===== config.mk =====
export PLATFORM = asap7
export DESIGN_NAME = frame_decoder
export DESIGN_NICKNAME = d
export VERILOG_FILES = /design/src/rtl/frame_decoder.sv
export SDC_FILE = /design/constraint.sdc
export NUM_CORES = 1
export LEC_CHECK = 0
export BUFFER_PORTS_ARGS = -buffer_cell BUFx2_ASAP7_75t_R
export CAP_MARGIN = 5
export CORE_UTILIZATION = 41
export CORNER = TC
export CTS_CLUSTER_SIZE = 12
export DETAILED_ROUTE_END_ITERATION = 12
export GPL_ROUTABILITY_DRIVEN = 0
export PLACE_DENSITY = 0.59
export SLEW_MARGIN = 5
export SYNTH_ARGS = -nofsm -noshare
export SYNTH_HDL_FRONTEND = slang
export SYNTH_SLANG_ARGS = --single-unit

===== constraint.sdc =====
# times in ps, capacitances in fF
create_clock -name i_clk -period 840 [get_ports i_clk]
set_input_delay 84 -clock i_clk [delete_from_list [all_inputs] [get_ports i_clk]]
set_output_delay 84 -clock i_clk [all_outputs]
set_load 0.5 [all_outputs]

===== src/rtl/frame_decoder.sv =====
// frame_decoder
//
// Serial frame decoder behind the CDR. One recovered bit arrives per i_DataEn strobe.
// The block hunts for SYNC_WORD, deserializes a 16-bit payload, checks it against the
// CRC-8 that follows (poly 0x07, init 0, MSB first) and publishes good payloads. It also
// tracks link lock (LOCK_FRAMES consecutive good frames), a loss-of-signal timeout
// (TIMEOUT_CYC clocks without a good frame) and a saturating CRC error counter.
//
// Ports:
//   i_clk           clock, single domain
//   i_res_n         synchronous active-low reset
//   i_RecoveryData  recovered bit, valid while i_DataEn=1
//   i_DataEn        one-cycle bit strobe
//   o_Data          last CRC-good payload, MSB = first received bit
//   o_DataValid     one-cycle pulse, o_Data just updated
//   o_CrcErr        one-cycle pulse, frame failed CRC
//   o_LinkUp        link locked
//   o_ErrCnt        CRC error count, saturates at 255
module frame_decoder #(
  parameter logic [7:0]  SYNC_WORD   = 8'hA7,
  parameter int unsigned LOCK_FRAMES = 4,
  parameter int unsigned TIMEOUT_CYC = 4000
) (
  input  logic        i_clk,
  input  logic        i_res_n,
  input  logic        i_RecoveryData,
  input  logic        i_DataEn,
  output logic [15:0] o_Data,
  output logic        o_DataValid,
  output logic        o_CrcErr,
  output logic        o_LinkUp,
  output logic [7:0]  o_ErrCnt
);

  localparam int unsigned TW = $clog2(TIMEOUT_CYC + 1);
  localparam int unsigned GW = $clog2(LOCK_FRAMES + 1);
  localparam logic [TW-1:0] ToMax   = TW'(TIMEOUT_CYC);
  localparam logic [GW-1:0] LockMax = GW'(LOCK_FRAMES);
  localparam logic [7:0]    CrcPoly = 8'h07;

  typedef enum logic [1:0] {StHunt, StPayload, StCheck} state_e;

  state_e        state_q, state_d;
  // In StHunt counts fresh bits (saturating at 7); otherwise counts bits of the field.
  logic [3:0]    cnt_q, cnt_d;
  logic [7:0]    sr_q, sr_d;
  logic [15:0]   payload_q, payload_d;
  logic [7:0]    crc_q, crc_d;
  logic [7:0]    rx_crc_q, rx_crc_d;
  logic [15:0]   data_q, data_d;
  logic          dv_q, dv_d;
  logic          ce_q, ce_d;
  logic          link_q, link_d;
  logic [7:0]    err_q, err_d;
  logic [GW-1:0] good_q, good_d;
  logic [TW-1:0] to_q, to_d;

  logic [7:0] sr_shift;
  logic [7:0] rx_full;
  logic [7:0] crc_next;
  logic       crc_fb;
  logic       frame_done;
  logic       crc_ok;
  logic       to_hit;

  always_comb begin
    sr_shift   = {sr_q[6:0], i_RecoveryData};
    rx_full    = {rx_crc_q[6:0], i_RecoveryData};
    crc_fb     = crc_q[7] ^ i_RecoveryData;
    crc_next   = {crc_q[6:0], 1'b0} ^ (crc_fb ? CrcPoly : 8'h00);
    frame_done = i_DataEn && (state_q == StCheck) && (cnt_q == 4'd7);
    crc_ok     = (rx_full == crc_q);
    // Fires once, on the clock where the idle counter reaches its limit.
    to_hit     = (to_q == ToMax - 1'b1);
  end

  always_comb begin
    state_d   = state_q;
    cnt_d     = cnt_q;
    sr_d      = sr_q;
    payload_d = payload_q;
    crc_d     = crc_q;
    rx_crc_d  = rx_crc_q;
    data_d    = data_q;
    dv_d      = 1'b0;
    ce_d      = 1'b0;
    link_d    = link_q;
    err_d     = err_q;
    good_d    = good_q;
    to_d      = (to_q == ToMax) ? to_q : to_q + 1'b1;

    if (to_hit && !frame_done) begin
      // Loss of signal: drop lock and abandon any partial frame; the bit is discarded.
      state_d = StHunt;
      cnt_d   = 4'd0;
      link_d  = 1'b0;
      good_d  = '0;
    end else if (i_DataEn) begin
      case (state_q)
        StHunt: begin
          sr_d = sr_shift;
          if ((cnt_q == 4'd7) && (sr_shift == SYNC_WORD)) begin
            state_d = StPayload;
            cnt_d   = 4'd0;
            crc_d   = 8'h00;
          end else if (cnt_q != 4'd7) begin
            cnt_d = cnt_q + 4'd1;
          end
        end
        StPayload: begin
          payload_d = {payload_q[14:0], i_RecoveryData};
          crc_d     = crc_next;
          if (cnt_q == 4'd15) begin
            state_d = StCheck;
            cnt_d   = 4'd0;
          end else begin
            cnt_d = cnt_q + 4'd1;
          end
        end
        StCheck: begin
          rx_crc_d = rx_full;
          if (cnt_q == 4'd7) begin
            state_d = StHunt;
            cnt_d   = 4'd0;
            if (crc_ok) begin
              data_d = payload_q;
              dv_d   = 1'b1;
              to_d   = '0;
              good_d = (good_q == LockMax) ? good_q : good_q + 1'b1;
              link_d = (good_d == LockMax);
            end else begin
              ce_d   = 1'b1;
              err_d  = (err_q == 8'hFF) ? err_q : err_q + 8'd1;
              good_d = '0;
              link_d = 1'b0;
            end
          end else begin
            cnt_d = cnt_q + 4'd1;
          end
        end
        default: begin
          state_d = StHunt;
          cnt_d   = 4'd0;
        end
      endcase
    end
  end

  always_ff @(posedge i_clk) begin
    if (!i_res_n) begin
      state_q   <= StHunt;
      cnt_q     <= 4'd0;
      sr_q      <= 8'h00;
      payload_q <= 16'h0000;
      crc_q     <= 8'h00;
      rx_crc_q  <= 8'h00;
      data_q    <= 16'h0000;
      dv_q      <= 1'b0;
      ce_q      <= 1'b0;
      link_q    <= 1'b0;
      err_q     <= 8'h00;
      good_q    <= '0;
      to_q      <= '0;
    end else begin
      state_q   <= state_d;
      cnt_q     <= cnt_d;
      sr_q      <= sr_d;
      payload_q <= payload_d;
      crc_q     <= crc_d;
      rx_crc_q  <= rx_crc_d;
      data_q    <= data_d;
      dv_q      <= dv_d;
      ce_q      <= ce_d;
      link_q    <= link_d;
      err_q     <= err_d;
      good_q    <= good_d;
      to_q      <= to_d;
    end
  end

  assign o_Data      = data_q;
  assign o_DataValid = dv_q;
  assign o_CrcErr    = ce_q;
  assign o_LinkUp    = link_q;
  assign o_ErrCnt    = err_q;

endmodule

=== Word-level counts from Yosys, hierarchy flattened ===
Cells that the tools add are included.
W data, S select, Z words.

* $add $sub $neg: 4
* Multiplexer cells: 23
* Reductions and logical operators: 18
* Bitwise gates (word level): 9
* Equal/unequal tests: 16

{| class="wikitable"
|+ Operator list
! kind !! number
|-
| $mux W12 || 6
|-
| $eq A12 B12 Y1 const B || 2
|-
| $eq A8 B8 Y1 const B || 2
|-
| $mux W4 || 4
|-
| $pmux W8 S2 || 1
|-
| $add A12 B1 Y12 const B || 1
|-
| $pmux W4 S3 || 1
|-
| $reduce_and A3 Y1 || 4
|-
| $mux W3 || 3
|-
| $add A8 B1 Y8 const B || 1
|-
| $eq A8 B8 Y1 || 1
|-
| $mux W8 || 1
|-
| $reduce_and A4 Y1 || 2
|-
| $xor A8 B3 Y8 || 1
|-
| $not A1 Y1 || 7
|-
| $eq A3 B3 Y1 const B || 2
|-
| $mux W2 || 3
|-
| $pmux W2 S3 || 1
|-
| $reduce_and A6 Y1 || 1
|-
| $reduce_and A5 Y1 || 1
|-
| $reduce_or A5 Y1 || 1
|-
| $add A4 B1 Y4 const B || 1
|-
| $eq A4 B3 Y1 const B || 1
|-
| $eq A4 B4 Y1 const B || 1
|-
| 15 further kinds || 21
|}

* Word-level logic and storage cells: 83
* Input bits: 4
* Register bits: 86
* Output and inout port bits: 27

=== Depth between registers and ports, before layout ===
Gate-level depths: netlist of run 1.

* Word-level depth: 7
* Mapped depth: 9

=== Worst setup path before layout of run 1 ===
No wires, ideal clock.

* Kind: reg2reg
* Start: register to_q[1]
* End: register sr_q[4]
* Period minus slack after synthesis: 340.7 ps
* Cell stages (with the launch flop): 9
* Setup slack: 499.3 ps
* Arrival time: 320.6 ps
* Required time: 819.9 ps
* Library setup time: 20.1 ps
* Cell sequence: DFFHQNx1 > OR5x1 > OR5x1 > OA21x2 > BUFx6f > AND3x2 > BUFx6f > NAND2x1 > OA211x2

* Word-level cells in the longest chain between the ends: 4

{| class="wikitable"
|+ Ends and longest elaborated chain
! what !! RTL line !! source
|-
| start, declared || 56 || <nowiki>logic [TW-1:0] to_q, to_d;</nowiki>
|-
| start signal, assigned || 177 || <nowiki>to_q <= to_d;</nowiki>
|-
| $eq A12 B12 Y1 || 74 || <nowiki>to_hit = (to_q == ToMax - 1'b1);</nowiki>
|-
| $logic_and A1 B1 Y1 || 92 || <nowiki>if (to_hit && !frame_done) begin</nowiki>
|-
| $not A1 Y1 (no line) || n/a ||
|-
| $reduce_and A3 Y1 (no line) || n/a ||
|-
| end signal, assigned || 167 || <nowiki>sr_q <= sr_d;</nowiki>
|-
| end, declared || 46 || <nowiki>logic [7:0] sr_q, sr_d;</nowiki>
|}

Every way passes these cells.
A chain may end at the register's enable or synchronous reset.

=== Worst setup path after layout of run 1 ===
* Start: register cnt_q[0]
* End: register to_q[6]

* Word-level cells in the longest chain between the ends: 5
* Elaborated cells on any way between the ends: 8
* Classes of those cells: 1 x eq/ne; 4 x mux; 3 x reduce/logical

{| class="wikitable"
|+ Ends and longest elaborated chain
! what !! RTL line !! source
|-
| start, declared || 45 || <nowiki>logic [3:0] cnt_q, cnt_d;</nowiki>
|-
| start signal, assigned || 166 || <nowiki>cnt_q <= cnt_d;</nowiki>
|-
| $eq A4 B3 Y1 (*) || 71, 122 ||
|-
| $mux W12 or $logic_and A1 B1 Y1 (tied branches) || 122, 71 ||
|-
| $mux W12 or $logic_not A1 Y1 (tied branches) || 99, 92 ||
|-
| $mux W12 or $logic_and A1 B1 Y1 (tied branches) || 98, 92 ||
|-
| $mux W12 (*) || 92 ||
|}

Mark *: on every way between the ends. The rest lies on a longest branch, timed or not.

==> results of run 1 <==
routing by layer:
metal / up-vias / routed length, um
M1: 1503 / -
M3: 137 / 416
M6: 0 / 0
M2: 1969 / 391
M4: 23 / 63
M5: 0 / 27
M7: - / 0
cells in the mapped netlist:
cell type  instances
DFFHQNx1          86
INVx1             73
OA211x2           47
AND3x1            26
AO21x1            25
NAND2x1           25
OA21x2            21
OR3x1             21
BUFx2             20
NOR2x1            16
AND2x2            15
XOR2x2            10
AND4x1             9
XNOR2x2            8
OR2x2              5
OR5x1              5
OAI21x1            4
OR4x1              4
BUFx6f             3
NOR3x1             3
AOI21x1            2
AND3x2             1
AND5x1             1
AND5x2             1
AO22x1             1
AO32x1             1
BUFx3              1
NAND2x2            1
NAND3x1            1
OAI22x1            1
power groups by stage:
stage	Sequential, mW	Clock [mW]	Combinational (mW)
floorplan	0.128	0	0.00840
global placement	0.128	0	0.00815
detailed placement	0.128	0	0.00822
CTS	0.123	0.0965	0.00826
global route	0.123	0.100	0.00872
finish	0.123	0.0951	0.00816
cells by family (layout without fill, tap and decap cells):
kind of cell	after synthesis	after routing
DFF	86	86
xor gates and xnor gates	18	18
buffers and inverters	97	119
AOI/OAI and AO/OA	102	102
and+or+nand+nor	134	134
flip-flops by register name, summed over array words and instances (netlist names):
name and count:
state_q 2, o_DataValid 1, cnt_q 4, o_Data 16, rx_crc_q 7, o_CrcErr 1
sr_q 7, crc_q 8, o_LinkUp 1, o_ErrCnt 8, payload_q 16, to_q 12
good_q 3
metrics by stage:
stage          utilization [%]  hold slack (ps)  setup WS, ps  area (um^2)
2_1_floorplan                -             52.7           499         56.7
3_3_place_gp              43.7             55.6           355         59.4
3_5_place_dp              43.7             56.5           349         59.4
4_1_cts                   45.4             55.1           363         61.8
5_1_grt                   45.4             53.1           334         61.8
6_report                  45.4             55.6           365         61.8
worst max-delay path: stages (launching register included):
cell      delay (ps)
DFFHQNx1          78
NOR3x1            42
AND5x2            56
INVx1             64
NOR2x1            97
NOR2x1            77
AND3x1            40
area by class of cell:
| cell class | instances | share of cell area (%) |
|---|---|---|
| inverters | 73 | 5.17 |
| clock buffers | 14 | 3.54 |
| well taps | 86 | 4.06 |
| flip-flops and latches | 86 | 40.6 |
| repair buffers | 30 | 3.54 |
| multi-input cells | 254 | 42.8 |
| clock inverters | 2 | 0.283 |
worst max path at each step:
stage	from	endpoint	slack [ps]	cells past startpoint
4_1_cts	cnt_q[0]	to_q[6]	363	6
3_5_place_dp	i_RecoveryData	to_q[1]	349	6
5_1_grt	cnt_q[0]	to_q[6]	334	6
3_3_place_gp	i_RecoveryData	to_q[10]	355	6
6_report	cnt_q[0]	to_q[6]	365	6
2_1_floorplan	to_q[1]	sr_q[4]	499	8
cell usage in the layout (no fill, tap or decap):
master	instances
BUFx2	31
XOR2x2	10
AND2x2	15
DFFHQNx1	86
NOR3x1	3
INVx3	1
AO22x1	1
AO21x1	25
BUFx10	1
AND3x1	26
AO32x1	1
OR4x1	4
AND5x1	1
OA211x2	47
OR5x1	5
NAND2x1	25
BUFx4f	1
INVx5	1
NOR2x1	16
AND4x1	9
OR3x1	21
OAI22x1	1
OR2x2	5
BUFx4	9
NAND2x2	1
AND3x2	1
INVx1	73
OAI21x1	4
AND5x2	1
BUFx24	2
XNOR2x2	8
OA21x2	21
NAND3x1	1
AOI21x1	2
==> summary.md, run 1 <==
| Metric | Value |
|---|---|
| Num CTS Buffers | 9 |
| CTS resizes | 0 |
| R2R depth | 6 |
| Register Area | 25.1 um^2 |
| Critical Path AT | 527 ps |
| Worst setup path category | reg -> reg |
| Top cells by area, synth | DFFHQNx1, OA211x2, INVx1, AND3x1, AO21x1 |
| Largest net degree at the start of global routing | 62 |
| Final hold viol count | 0 |
| Area Overhead vs Synth | 8.95% |
| Die area | 189 um^2 |
| MaxCap Viol Count | 0 |
| Comb pwr share | 3.6% |
| Share of layout cells above drive strength 1 | 33.8% |
| Nature of the critical path startpoint | flop |
| Pre-antenna DRT Iters | 3 |
| Hold Path Class | reg -> reg |
| Dpl cells | 529 |
| Syn nets | around 440 |
| Synthesized area per cell | 0.130 um^2 |
| Port Buffers | 30 |
| GRT M3 Usage | 11.1% |
| Combinational family with the most area after synthesis | simple AND/OR/NAND/NOR gates |
| Sink Count | 86 |
| LEAKAGE | 60.5 nW |
| Hold_buf cts | 0 |
| Hold path depth | 1 |
| Multi-input gate area | 26.4 um^2 |
| Status | finished, final reports clean |
| R2r setup slk | 365 ps |
| Crit path max fanout | 22 |
| Top cell type's share of synthesized area | 44.2% |
| Biggest area consumer among synthesized cells | DFFHQNx1 |
| Num ports | 31 |
| Core area | 136 um^2 |
| Global route overflow | 0 |
| HPWL Detailed | 600 um |
| Pwr Density | about 3700 nW/um^2 |
| Simple-gate share of the synthesized area | 22.3% |
| VDD IR max | 1150 uV |
| Internal | roughly 180 uW |
| DR vias | 3,632 |
| RR Startpoint | cnt_q[0] |
| RSZ-0062 raised after global routing | false |
| First-pass GRT wire length | 1.49 mm |
| CTS tree | built |
| Die Span Y | 13.8 um |
| Xor/xnor share of the synthesized area | around 5.1% |
| Psw | 49.1 uW |
| Row Count | 43 |
| CP Capture Type | flop |
| M4 Use GR | 2.36% |
| Worst-Skew Late Latency | ~66 ps |
| Post-synthesis adder-cell area fraction | 0% |
| Warnings from Yosys | 1 |
| Mapped Area | 56.7 um^2 |
| Setup bufs post-CTS | 0 |
| H-tree Lvls | 3 |
| Switch share | between 20% and 30% |
| Drt total wl | 899 um |
| Root Driver | BUFx4 |
| Sum of negative setup slack | 0 ps |
| Final setup viols | 0 |
| Fillers | 700 |
| Deepest clock path buffer count | 2 |
| Sequential power share | 54.4% |
| Tot Pwr | 226 uW |
| Vias in the first global route | 3,270 |
| Grt M2 use | 13.6% |
| Final std cells w/o fill | 545 |
| Gr usage total | 6.00% |
| Crit share post-route | 56.5% |
| DR iter-0 viols | 106 |
| Register area share after synthesis | 44.2% |
| Diode count | 0 |
| Die width | 13.8 um |
| Final net count | approximately 460 |
| R2R Path End | to_q[6] |
| Mapped Cells | 437 |
| Worst-path clk slew | 26 ps |
| Initial Util | 41.7% |
| Fmax | 2110 MHz |
| Top Usage Layer GRT | M2 |
| Max-slew violation count | 0 |
| Vias per cell | 6.66 |
| Number of remaining DRC errors | 0 |
| Hold path startpoint | o_ErrCnt[7] |
| Hold worst-path end | o_ErrCnt[7] |
| Required time of the critical path | 892 ps |
| WL/cell | around 1.6 um |
| Unique masters post-synth | 30 |
| Worst slew margin | between 40% and 50% |
| Yosys reg bits | 86 |
| Min Tclk post-route | 475 ps |
| Post-route ant nets | 0 |
| Worst-margin pin slew | ~190 ps |
| Compound-Gate Fraction of Synth Area | 19.2% |
| Clock power frac | around two fifths |
| Setup Skew | roughly 5.2 ps |
Note: power is estimated with default switching activity, not from simulation.
==> inputs of run 2 (changes only) <==
--- a/config.mk
+++ b/config.mk
@@ -12,7 +12,7 @@
 export CTS_CLUSTER_SIZE = 12
 export DETAILED_ROUTE_END_ITERATION = 12
 export GPL_ROUTABILITY_DRIVEN = 0
-export PLACE_DENSITY = 0.59
+export PLACE_DENSITY = 0.61
 export SLEW_MARGIN = 5
 export SYNTH_ARGS = -nofsm -noshare
 export SYNTH_HDL_FRONTEND = slang
==> constraint.sdc (replaced) <==
# times in ps, capacitances in fF
create_clock -name i_clk -period 408 [get_ports i_clk]
set_input_delay 40.8 -clock i_clk [delete_from_list [all_inputs] [get_ports i_clk]]
set_output_delay 40.8 -clock i_clk [all_outputs]
set_load 0.5 [all_outputs]
==> run 2 against run 1 <==
Compared with the run above:
- power up 88%
- utilization about the same
- clock-buffer cell count down 2
- critical path depth unchanged
- sequential power up 110%
- clock skew down 0.92 ps
- setup slack worse by 320 ps
- clock power up 62%
==> summary.md, run 2 (synthesis results as in run 1) <==
| Metric | Value |
|---|---|
| Status | finished, final reports clean |
| Area Overhead vs Synth | 8.92% (about the same) |
| Cell mode on critical path | OR5x1 |
| Initial Util | 41.7% (unchanged) |
| Largest net degree at the start of global routing | 53 (-15%) |
| Clock power frac | 36.2% (-5.8 points) |
| LEAKAGE | 60.6 nW (about the same) |
| Core area | 136 um^2 (unchanged) |
| DR vias | 3,607 (-0.69%) |
| Slowest cell on crit path | DFFHQNx1 |
| Die width | 13.8 um (unchanged) |
| Worst setup path category | reg -> reg |
| RR Startpoint | to_q[1] |
| Die area | 189 um^2 (unchanged) |
| Row Count | 43 (unchanged) |
| Commonest non-fill, non-tap cells in the layout | DFFHQNx1, INVx1, OA211x2 |
| Die Span Y | 13.8 um (unchanged) |
| Share of layout cells above drive strength 1 | 34.8% (+0.99 points) |
| Crit path from | to_q[1] |
| Pre-antenna DRT Iters | 3 (unchanged) |
| Final net count | 465 (+1.5%) |
| Crit path max fanout | 17 (-23%) |
| CTS tree | built |
| WL/cell | 1.61 um (-2.7%) |
| Final setup margin | 47.3 ps (-318 ps) |
| Buf/Inv on CP | 0 (-1) |
| Vias in the first global route | 3,426 (+4.8%) |
| Final hold viol count | 0 (unchanged) |
| Worst-Skew Late Latency | 65 ps (about the same) |
| CTS resizes | 0 (unchanged) |
| First-pass GRT wire length | 1.50 mm (+0.88%) |
| Num CTS Buffers | 9 (unchanged) |
| Setup bufs post-CTS | 0 (unchanged) |
| Crit share post-route | 88.4% (+32 points) |
| H-tree Lvls | 3 (unchanged) |
| Vias per cell | 6.53 (-1.9%) |
| Drt total wl | 886 um (-1.4%) |
| Switch share | 23.5% (+1.9 points) |
| Comb pwr share | 4.1% (+0.5 points) |
| Worst slew margin | 66.8% (+26 points) |
| Crit-path leading delay family | simple AND/OR/NAND/NOR gates |
| Setup Skew | 4.32 ps (-0.918 ps) |
| DR iter-0 viols | 128 (+21%) |
| Diode count | 0 (unchanged) |
| Sum of negative setup slack | 0 ps (unchanged) |
| Global route overflow | 0 (unchanged) |
| Placement Setup Slack | 45.3 ps (-304 ps) |
| Hold path startpoint | i_RecoveryData |
| Pwr Density | 6880 nW/um^2 (+88%) |
| Gr usage total | 5.97% (-0.032 points) |
| CP Capture Type | flop |
| Port Buffers | 30 (unchanged) |
| VDD IR max | 2020 uV (+75%) |
| Commonest non-fill, non-tap cell in the layout | DFFHQNx1 |
| Final setup viols | 0 (unchanged) |
| Worst-path clk slew | 26 ps (about the same) |
| Internal | 325 uW (+83%) |
| Critical Path AT | 414 ps (-113 ps) |
| Post-route ant nets | 0 (unchanged) |
| Psw | 100 uW (+100%) |
| Hold_buf cts | 0 (unchanged) |
| Crit path cell chain | OR5x1 > OR5x1 > OA21x2 > AND3x2 > NAND2x1 > OA211x2 |
| Required time of the critical path | 461 ps (-431 ps) |
| Nature of the critical path startpoint | flop |
| Sequential power share | 59.6% (+5.2 points) |
| Fmax | 2770 MHz (+32%) |
| Number of remaining DRC errors | 0 (unchanged) |
| Min Tclk post-route | 361 ps (-114 ps) |
| Hold Path Class | in -> reg |
| HPWL Detailed | 607 um (+1.1%) |
| RSZ-0062 raised after global routing | false |
| Sink Count | 86 (unchanged) |
| Deepest clock path buffer count | 2 (unchanged) |
| Worst-margin pin slew | 106 ps (-81.9 ps) |
| Max-slew violation count | 0 (unchanged) |
| Num ports | 31 (unchanged) |
| MaxCap Viol Count | 0 (unchanged) |
| CP peak stage delay | 70 ps (-27 ps) |
| Root Driver | BUFx4 |
[run 2: cell count changes in the layout (fill, tap and decap cells not counted), sizes merged]
cell	delta
BUF	+5
INV	+2
[run 2: path summary, 6_finish.rpt]
| path | to | slack, ps | depth (start not counted) |
|---|---|---|---|
| hold / removal | payload_q[0] | 17 | 2 |
| hold reg to reg | o_ErrCnt[7] | 55 | 1 |
| setup / recovery | sr_q[6] | 47 | 6 |
| setup reg to reg | sr_q[6] | 47 | 6 |
[run 2: final cells by class]
type                            instances  area, um^2
Clock buffer                           12        1.40
Clock inverter                          4       0.335
Fill cell                             707        74.3
Inverter                               73        3.19
Multi-Input combinational cell        254        26.4
Sequential cell                        86        25.1
Tap cell                               86        2.51
Timing Repair Buffer                   37        2.80
[run 2: stage by stage]
| stage | util, % | total power, mW | hold WS, ps | instance area (um^2) | cells |
|---|---|---|---|---|---|
| 2_1_floorplan | - | 0.281 | 52.7 | 56.7 | 437 |
| 3_3_place_gp | 44.1 | 0.282 | 55.0 | 60.0 | 536 |
| 3_5_place_dp | 44.1 | 0.282 | 55.5 | 60.0 | 536 |
| 4_1_cts | 45.4 | 0.429 | 14.7 | 61.8 | 552 |
| 5_1_grt | 45.4 | 0.438 | 12.1 | 61.8 | 552 |
| 6_report | 45.4 | 0.425 | 16.7 | 61.8 | 552 |
[run 2: metal layers]
metal  routed length (um)  global-route usage [%]  vias to the layer above
M7                      0                       0                        -
M6                      0                       0                        0
M5                     20                    2.10                        0
M4                     50                    2.32                       21
M3                    417                    11.0                       94
M2                    397                    14.0                     1975
M1                      -                       -                     1517
[run 2: power by group through the flow]
stage / Sequential [mW] / Combinational (mW) / Clock (mW)
floorplan: 0.264 / 0.0173 / 0
global placement: 0.264 / 0.0175 / 0
detailed placement: 0.264 / 0.0176 / 0
CTS: 0.253 / 0.0177 / 0.158
global route: 0.253 / 0.0186 / 0.166
finish: 0.253 / 0.0175 / 0.154
[run 2: worst reg2reg max path: cells and delay by family, from the launching register on]
family | cells | stage delay, ps
AOI/OAI and AO/OA | 2 | 81
and+or+nand+nor | 4 | 199
DFF | 1 | 70
==> inputs of run 3 (changes only) <==
--- a/config.mk
+++ b/config.mk
@@ -12,7 +12,7 @@
 export CTS_CLUSTER_SIZE = 12
 export DETAILED_ROUTE_END_ITERATION = 12
 export GPL_ROUTABILITY_DRIVEN = 0
-export PLACE_DENSITY = 0.61
+export PLACE_DENSITY_LB_ADDON = 0.25
 export SLEW_MARGIN = 5
 export SYNTH_ARGS = -nofsm -noshare
 export SYNTH_HDL_FRONTEND = slang
==> run 3 against run 2 <==
Compared with the run above:
- clock skew increased by 0.71 ps
- fmax decreased by 0.70%
- critical path depth unchanged
- wire length increased by 1.9%
- non-clock buffer count decreased by 1
- global-route usage about the same
- critical path type unchanged
- critical endpoint unchanged
==> summary.md, run 3 (synthesis results as in run 1) <==
| Metric | Value |
|---|---|
| Sink Count | 86 (unchanged) |
| RR Startpoint | to_q[1] |
| Worst-margin pin slew | 108 ps (+1.57 ps) |
| Setup Skew | 5.03 ps (+0.711 ps) |
| HPWL Detailed | 612 um (+0.91%) |
| Worst-Skew Late Latency | 66 ps (about the same) |
| R2R depth | 6 (unchanged) |
| Setup bufs post-CTS | 0 (unchanged) |
| Hold path depth | 2 (unchanged) |
| Nature of the critical path startpoint | flop |
| Area Overhead vs Synth | 8.38% |
| Num ports | 31 (unchanged) |
| Gr usage total | 5.93% (-0.043 points) |
| Hold worst-path end | payload_q[0] |
| Num CTS Buffers | 9 (unchanged) |
| Drt total wl | 903 um (+1.9%) |
| Worst setup path category | reg -> reg |
| Diode count | 0 (unchanged) |
| Required time of the critical path | 462 ps (about the same) |
| Layout Utilization | 45.2% (-0.23 points) |
| DR iter-0 viols | 95 (-26%) |
| Share of layout cells above drive strength 1 | 34.5% (-0.28 points) |
| Final hold viol count | 0 (unchanged) |
| LEAKAGE | 60.1 nW (-0.73%) |
| Final net count | 464 (-0.22%) |
| Deepest clock path buffer count | 2 (unchanged) |
| R2r setup slk | 45 ps (-3 ps) |
| WL M2 | 408 um (+2.8%) |
| Multi-input gate area | 26.4 um^2 (unchanged) |
| Critical Path AT | 417 ps (+3 ps) |
| CP Capture Type | flop |
| Sum of negative setup slack | 0 ps (unchanged) |
| CTS tree | built |
| Max-slew violation count | 0 (unchanged) |
| Die width | 13.8 um (unchanged) |
| WL/cell | 1.64 um (+2.3%) |
| Vias per cell | 6.61 (+1.2%) |
| Crit share post-route | 89.0% (+0.62 points) |
| Vias in the first global route | 3,301 (-3.6%) |
| Worst slew margin | 66.3% (-0.49 points) |
| Register Area | 25.1 um^2 (unchanged) |
| Comb pwr share | 4.3% (+0.2 points) |
| R2R Path End | sr_q[6] |
| Min Tclk post-route | 363 ps (+2.53 ps) |
| Die area | 189 um^2 (unchanged) |
| Commonest non-fill, non-tap cells in the layout | DFFHQNx1, INVx1, OA211x2 |
| Row Count | 43 (unchanged) |
| First-pass GRT wire length | 1.50 mm (-0.20%) |
| Hold path startpoint | i_RecoveryData |
| Hold_buf cts | 0 (unchanged) |
| Largest net degree at the start of global routing | 53 (unchanged) |
| H-tree Lvls | 3 (unchanged) |
| Switch share | 25.0% (+1.4 points) |
| Fillers | 668 (-5.5%) |
| Routed wl M4 | 50 um (unchanged) |
| VDD IR max | 2110 uV (+4.4%) |
| Status | finished, final reports clean |
| Hold Path Class | in -> reg |
| Global route overflow | 0 (unchanged) |
| Initial Util | 41.7% (unchanged) |
| Crit path max fanout | 17 (unchanged) |
| Psw | 102 uW (+2.4%) |
| Die Span Y | 13.8 um (unchanged) |
| Pre-antenna DRT Iters | 4 (+1) |
| Commonest non-fill, non-tap cell in the layout | DFFHQNx1 |
| Sequential power share | 61.7% (+2.1 points) |
| Core area | 136 um^2 (unchanged) |
| CTS resizes | 0 (unchanged) |
| Internal | 308 uW (-5.2%) |
| Final setup viols | 0 (unchanged) |
| Number of remaining DRC errors | 0 (unchanged) |
| Post-route ant nets | 0 (unchanged) |
| M3 routed WL | 419 um (+0.48%) |
| MaxCap Viol Count | 0 (unchanged) |
| Root Driver | BUFx4 |
| Fmax | 2750 MHz (-0.70%) |
| DR top layer | M5 |
| Pwr Density | 6680 nW/um^2 (-2.9%) |
| Worst-path clk slew | 26 ps (about the same) |
| RSZ-0062 raised after global routing | false |
| DR vias | 3,636 (+0.80%) |
| Port Buffers | 30 (unchanged) |
| Clock power frac | 34.0% (-2.2 points) |
[run 3: cell count changes in the layout (fill, tap and decap cells not counted), sizes merged]
| cell | delta |
|---|---|
| BUF | -3 |
| INV | +1 |
[run 3: worst max path at each step]
stage / cells past startpoint / end / startpoint / slack, ps
2_1_floorplan: 8 / sr_q[4] / to_q[1] / 67
3_3_place_gp: 6 / sr_q[3] / to_q[1] / 51
3_5_place_dp: 6 / sr_q[4] / to_q[1] / 44
4_1_cts: 6 / sr_q[5] / to_q[1] / 46
5_1_grt: 6 / sr_q[6] / to_q[1] / 33
6_report: 6 / sr_q[6] / to_q[1] / 45
[run 3: layout make-up]
class                           instances  area share [%]
Multi-Input combinational cell        254            43.0
Sequential cell                        86            40.8
Inverter                               73            5.20
Timing Repair Buffer                   36            4.51
Tap cell                               86            4.08
Clock buffer                           10            1.68
Clock inverter                          5           0.688
[run 3: layer usage]
metal	vias up	GRT usage (%)
M2	1982	13.6
M6	0	0
M7	-	0
M1	1514	-
M4	23	1.97
M3	117	11.1
M5	0	2.44
[run 3: worst max-delay path, stage by stage, from the launching register on]
cell	delay [ps]
DFFHQNx1	70
OR5x1	63
OR5x1	65
OA21x2	52
AND3x2	50
NAND2x1	18
OA211x2	28
[run 3: through the flow]
| step | area [um^2] | power, mW | hold WS [ps] | cells | setup slack [ps] |
|---|---|---|---|---|---|
| 2_1_floorplan | 56.7 | 0.281 | 52.7 | 437 | 67.3 |
| 5_1_grt | 61.5 | 0.422 | 14.5 | 550 | 32.7 |
| 3_3_place_gp | 60.0 | 0.282 | 55.1 | 535 | 51.4 |
| 4_1_cts | 61.5 | 0.413 | 14.8 | 550 | 45.7 |
| 6_report | 61.5 | 0.410 | 18.1 | 550 | 44.8 |
| 3_5_place_dp | 60.0 | 0.282 | 55.4 | 535 | 43.9 |
[run 3: power by group through the flow]
stage                     Combinational, mW  Sequential (mW)  Clock [mW]
after detailed placement             0.0176            0.264           0
after CTS                            0.0177            0.253       0.142
final                                0.0176            0.253       0.139
after floorplan                      0.0173            0.264           0
after global placement               0.0174            0.264           0
after global routing                 0.0187            0.253       0.150
